==> config.mk <==
export PLATFORM = ihp-sg13g2
export DESIGN_NAME = alu_result_stage
export DESIGN_NICKNAME = d
export VERILOG_FILES = /design/src/rtl/alu_result_stage.sv
export SDC_FILE = /design/constraint.sdc
export NUM_CORES = 1
export LEC_CHECK = 0
export ABC_AREA = 1
export ABC_CLOCK_PERIOD_IN_PS = 1000
export BUFFER_PORTS_ARGS = -buffer_cell sg13g2_buf_4
export CAP_MARGIN = 30
export CORE_UTILIZATION = 50
export CTS_CLUSTER_SIZE = 5
export DETAILED_ROUTE_END_ITERATION = 6
export GPL_ROUTABILITY_DRIVEN = 0
export PLACE_DENSITY = 0.8
export SLEW_MARGIN = 20
export SYNTH_ARGS = -nofsm -noshare
export SYNTH_HDL_FRONTEND = slang
export SYNTH_SLANG_ARGS = --single-unit
==> constraint.sdc <==
create_clock -name clk -period 1 [get_ports clk]
set_input_delay 0.1 -clock clk [delete_from_list [all_inputs] [get_ports clk]]
set_output_delay 0.1 -clock clk [all_outputs]
set_load 0.05 [all_outputs]
==> src/rtl/alu_result_stage.sv <==
// alu_result_stage: registered 2-entry elastic stage between the i16 ALU
// (including the multiplication unit) and writeback.
// Each entry holds {result, overflow, rd}. in_ready comes only from registered
// state, so there is no combinational path from out_ready to in_ready.
// Writes to register 0 are stored as zero result with no overflow.
// The stage also keeps a sticky overflow flag for the core.
// Optional feature (macro ALU_RESULT_OVF_COUNT_EN): adds a saturating 8-bit
// counter of overflow pushes on the ovf_count output.
module alu_result_stage #(
   parameter int l  = 16,
   parameter int RW = 3
) (
   input  logic          clk,
   input  logic          rst,
   input  logic          in_valid,
   output logic          in_ready,
   input  logic [l-1:0]  in_result,
   input  logic          in_overflow,
   input  logic [RW-1:0] in_rd,
   output logic          out_valid,
   input  logic          out_ready,
   output logic [l-1:0]  out_result,
   output logic          out_overflow,
   output logic [RW-1:0] out_rd,
   output logic          ovf_sticky,
   input  logic          ovf_clear
`ifdef ALU_RESULT_OVF_COUNT_EN
   ,
   output logic [7:0]    ovf_count
`endif
);

   logic [l-1:0]  result_mem [2];
   logic          ovf_mem    [2];
   logic [RW-1:0] rd_mem     [2];
   logic [1:0]    count_reg;
   logic          wr_ptr_reg;
   logic          rd_ptr_reg;
   logic          sticky_reg;

   logic          push;
   logic          pop;
   logic          wr_zero;
   logic [l-1:0]  wr_result;
   logic          wr_ovf;

   // Handshake status and head presentation, all from registered state.
   assign in_ready     = (count_reg != 2'd2);
   assign out_valid    = (count_reg != 2'd0);
   assign push         = in_valid && in_ready;
   assign pop          = out_valid && out_ready;
   assign out_result   = out_valid ? result_mem[rd_ptr_reg] : '0;
   assign out_overflow = out_valid ? ovf_mem[rd_ptr_reg]    : 1'b0;
   assign out_rd       = out_valid ? rd_mem[rd_ptr_reg]     : '0;
   assign ovf_sticky   = sticky_reg;

   // Register 0 is hardwired to zero, so its writes never carry data or overflow.
   assign wr_zero   = (in_rd == '0);
   assign wr_result = wr_zero ? '0 : in_result;
   assign wr_ovf    = wr_zero ? 1'b0 : in_overflow;

   // Entry storage: write the tail slot on push; everything is cleared by reset.
   always_ff @(posedge clk or posedge rst) begin
      if (rst) begin
         for (int i = 0; i < 2; i++) begin
            result_mem[i] <= '0;
            ovf_mem[i]    <= 1'b0;
            rd_mem[i]     <= '0;
         end
      end else if (push) begin
         result_mem[wr_ptr_reg] <= wr_result;
         ovf_mem[wr_ptr_reg]    <= wr_ovf;
         rd_mem[wr_ptr_reg]     <= in_rd;
      end
   end

   // Occupancy and the 1-bit wrapping pointers.
   always_ff @(posedge clk or posedge rst) begin
      if (rst) begin
         count_reg  <= 2'd0;
         wr_ptr_reg <= 1'b0;
         rd_ptr_reg <= 1'b0;
      end else begin
         if (push) begin
            wr_ptr_reg <= ~wr_ptr_reg;
         end
         if (pop) begin
            rd_ptr_reg <= ~rd_ptr_reg;
         end
         if (push && !pop) begin
            count_reg <= count_reg + 2'd1;
         end else if (pop && !push) begin
            count_reg <= count_reg - 2'd1;
         end
      end
   end

   // Sticky overflow: a pushed overflow wins over a same-cycle clear.
   always_ff @(posedge clk or posedge rst) begin
      if (rst) begin
         sticky_reg <= 1'b0;
      end else if (push && wr_ovf) begin
         sticky_reg <= 1'b1;
      end else if (ovf_clear) begin
         sticky_reg <= 1'b0;
      end
   end

`ifdef ALU_RESULT_OVF_COUNT_EN
   logic [7:0] ovf_count_reg;

   assign ovf_count = ovf_count_reg;

   // Saturating overflow counter; a same-cycle clear and increment leaves 1.
   always_ff @(posedge clk or posedge rst) begin
      if (rst) begin
         ovf_count_reg <= 8'd0;
      end else if (push && wr_ovf) begin
         if (ovf_clear) begin
            ovf_count_reg <= 8'd1;
         end else if (ovf_count_reg != 8'hFF) begin
            ovf_count_reg <= ovf_count_reg + 8'd1;
         end
      end else if (ovf_clear) begin
         ovf_count_reg <= 8'd0;
      end
   end
`endif

endmodule

; ---- After elaboration in Yosys (flattened, before gate mapping)
; Cells that the tools add are included.
[word_totals]
register_bits = 45
latch_bits = 0
ram_bits = 0
rom_bits = 0
input_bits = 25
mem_count = 0
[classes]
add_sub_neg = 2
multipliers = 0
div_mod_pow = 0
order_cmp = 3
n_eq_ne = 1
n_shift = 0
mux = 27
bitwise = 4
reduce_logical = 12
[op_table]
columns = operator, count
row1 = 16-bit two-way mux, 6
row2 = 32-bit bitwise mux, 1
row3 = 16-bit demux with 1-bit select, 1
row4 = 3-bit two-way mux, 5
row5 = 1-bit two-way mux, 8
row6 = 6-bit bitwise mux, 1
row7 = 1-bit logical AND, 6
row8 = 2-bit nonzero test, 3
row9 = "2-bit greater-or-equal comparator, second input constant", 2
row10 = 2-bit two-way mux, 2
row11 = 1-bit inverter with 2-bit output, 2
row12 = 3-bit demux with 1-bit select, 1
row13 = 3-bit zero test, 1
row14 = "2-bit by 1-bit adder with 2-bit output, second input constant", 1
row15 = 2-bit bitwise mux, 1
row16 = 1-bit zero test, 2
row17 = "2-bit by 1-bit less-than comparator with 1-bit output, second input constant", 1
row18 = "2-bit inequality test, second input constant", 1
row19 = 1-bit inverter, 2
row20 = "2-bit by 1-bit subtractor with 2-bit output, second input constant", 1
row21 = 1-bit demux with 1-bit select, 1

; ---- Logic depth before layout (Yosys ltp)
[depth]
ltp_word = 6
mapped_depth = 7
ltp_nobuf = 6

; ---- Worst setup path after synthesis
; No wires, ideal clock.
[synth_timing]
path_kind = flip-flop to output port
from = reg count_reg[0]
to = out out_rd[0]
arrival_ns = 0.927
required_ns = 0.900
setup_slack_ns = -0.027
path_stages_with_launch = 6
n_path_buf = 1
cell_sequence = dfrbpq_1 > nor2_1 > inv_1 > buf_2 > o21ai_1 > a21oi_1
[synth_via]
elab_chain_len = 2
[synth_lines]
columns = item, line
row1 = "start, declared", 36  ; logic [1:0] count_reg;
row2 = "start signal, assigned", 91  ; count_reg <= count_reg + 2'd1;
row3 = "start signal, assigned", 93  ; count_reg <= count_reg - 2'd1;
row4 = 2-bit nonzero test, 49  ; assign out_valid = (count_reg != 2'd0);
row5 = net out_valid, 20  ; output logic out_valid,
row6 = 3-bit two-way mux, 54  ; assign out_rd = out_valid ? rd_mem[rd_ptr_reg] : '0;
row7 = "end, declared", 24  ; output logic [RW-1:0] out_rd,
; The timed path passes the listed nets, and every way through them passes these cells.

; ---- Worst setup path after layout
[layout_timing]
from = reg count_reg[0]
to = out out_rd[1]
[layout_via]
elab_chain_len = 2
[layout_lines]
columns = item, line
row1 = 2-bit nonzero test, 49
row2 = 3-bit two-way mux, 54
; Every way passes these cells.

==> impl_metrics.ini <==
[global_route]
grt_pass1_wl_um = 13200
overflow = 0
grt.total_usage_pct = 7.43
grt_max_degree = 9
antenna_found_initial = 0
grt_pass1_vias = 2082

[cells_and_area]
largest_reg_flops = 32
largest_registers = result_mem x32, rd_mem x6
design_area_um2 = 5770
fin_util_pct = 69.0
n_fill_cell = 401
multi_input_area_um2 = 1730
finalNonFillerCells = 399
antenna_cells = 0
layout-drive-gt1-share_pct = 28.8
regArea_um2 = 2210
layout.nets = 423
area_delta_synth_final_pct = 34.2
regMostFlops = result_mem

[clock_tree]
clkLatencyLatePin_ps = 220
numCtsBuffers = 9
cts_tree = done
clkTransAtPathRegs_ps = 40
clkSinkCount = 45
htree_levels = 3
cts_buffer_depth = 2
cts_root_buf = buf_4

[power_and_ir_drop]
vdd_drop_max_mv = 13.2
powerDensity_nw_per_um2 = 1650
p_leak_uw = 0.210

[run]
maxCapViolations = 0

[sta]
drv_slew = 0
finClkSkew_ps = 2.82
period_share_pct = 100
max-slew-margin-rel_pct = 91.3
period_needed_ps = 1000
setup_viol = 2
hold_viol_final = 0
layout_setup_ws_ps = -2.48
final.setup.tns_ps = -3.37
rsz0062_at_grt = yes
fanout_violations = 0
fmax_ghz = 0.998
worst_slew_pin_slew_ps = 219

[placement]
post_dp_cell_area_um2 = 5080
portBuffers = 47
post-place-ws_ps = 16.1
place_hpwl_um = 6590
placedCellCount = 369

[worst_setup_path]
cp-start-kind = flop
crit_fanout = 8
cp_common_cell = buf_8
slowest_delay_ps = 220
end_kind = output port
crit_path_cell_trace = nor2_2 > inv_4 > buf_8 > o21ai_1 > a21oi_2 > buf_8
criticalPathCategory = flop to output port
arrival_ps = 900
cp_slowest_cell = dfrbpq_2
required_ps = 900
cp_top_family = buffers and inverters
critPathBufInv = 3

[detailed_routing]
wl_per_cell_um = 21.6
via_per_inst = 5.32
drtIter0Drc = 117
vias = 2121
wl_um = 8620
ant_nets = 0
firstDrtPassIters = 4
route.detailed.drc = 0

[logic_synthesis]
synthTopCellsByCount = nand2_1, dfrbpq_1, inv_1
yosysUniqueCellTypes = 18
yosys.area.top_type_share_pct = 51.3
ys.flop_type = dfrbpq_1
seq_area_frac_synth_pct = 51.3
syn_inst = 305
syn-cell-area_um2 = 4300
synth_fp_nets = 330
ys_warn_count = 1
synth.avg_cell_area_um2 = 14.1
ys_ff_latch = 45
netlist_top_cells_area = dfrbpq_1, nand2_1, a21oi_1
synth.most_common_cell = nand2_1
yosysTopAreaCell = dfrbpq_1

[die]
tap_cells = 0
rows = 24
initial_core_util_pct = 51.4
die_area_um2 = 16300
core_um2 = 8360
die_h_um = 128
dieWidth_um = 128
io_pins = 48

[outcome]
violations = negative setup slack
status = complete, but fails checks

[min_path]
hp-class = primary input to flop
[path summary, 6_finish.rpt]
path / from / to / slack (ps) / depth (start not counted)
setup / recovery: count_reg[0]$_DFFE_PP0P_ / out_rd[1] / -2 / 6
hold / removal: in_rd[0] / rd_mem[0]$_DFFE_PP0P_ / 50 / 3
setup reg to reg: count_reg[1]$_DFFE_PP0P_ / rd_mem[1]$_DFFE_PP0P_ / 60 / 6
hold reg to reg: result_mem[12]$_DFFE_PP0P_ / result_mem[12]$_DFFE_PP0P_ / 290 / 2
max in group asynchronous: rst / result_mem[16]$_DFFE_PP0P_ / 580 / 3
min in group asynchronous: rst / result_mem[10]$_DFFE_PP0P_ / 260 / 3
[layout make-up]
cell class	instances	share of cell area, %
clock buffers	9	2.26
clock inverters	3	0.283
inverters	44	4.40
multi-input cells	199	29.9
flip-flops and latches	45	38.3
repair buffers	99	24.8
[worst min-delay path, cell delays in order]
cell and delay (ps):
buf_4 70, nand2_2 30, nand2_1 40
[cell usage in the layout (no fill, tap or decap)]
cell      count
inv_2         2
buf_4        40
nor2_2        4
inv_4         2
buf_2         8
nand2_1     119
nand2b_1      3
dfrbpq_2      3
xor2_1        2
o21ai_1      22
nor3_1        1
inv_1        43
dfrbpq_1     42
nand3_1       2
buf_1        31
a21oi_1      17
nand2_2       7
nor2_1        2
a21oi_2      20
buf_8        29
[routing by layer]
layer / wire, µm / share of wire, % / track usage (%) / up-vias
Metal5: 0 / 0 / 0 / -
Metal4: 299 / 3.5 / 0.118 / 0
Metal3: 3480 / 40 / 10.8 / 52
Metal2: 4850 / 56 / 19.9 / 911
Metal1: - / - / - / 1158
[cells by family (layout without fill, tap and decap cells)]
group | Yosys count | in the layout | synth area share [%]
buf+inv | 61 | 155 | 11.1
flops | 45 | 45 | 51.3
compound gates | 59 | 59 | 12.5
xor+xnor | 2 | 2 | 0.676
simple gates | 138 | 138 | 24.4
[power breakdown]
part / total (µW) / switching (µW) / internal [µW]
Clock: 722 / 382 / 340
Combinational: 4900 / 2640 / 2260
Sequential: 3890 / 329 / 3560
Total: 9510 / 3360 / 6160
[metrics by stage]
| stage | total power (µW) | hold slack (ps) |
|---|---|---|
| floorplan | 6340 | 191 |
| global placement | 7480 | 270 |
| detailed placement | 7580 | 273 |
| CTS | 8980 | 31.2 |
| global route | 9990 | 25.7 |
| finish | 9510 | 48.2 |
[what timing repair did]
| item | in CTS | in global routing |
|---|---|---|
| setup buffers | 3 | 15 |
| setup endpoints to repair | 21 | 54 |
| pin swaps | 1 | 6 |
| hold buffers | 0 | 0 |
| resized for setup | 39 | 27 |
(Power assumes the default switching activity.)
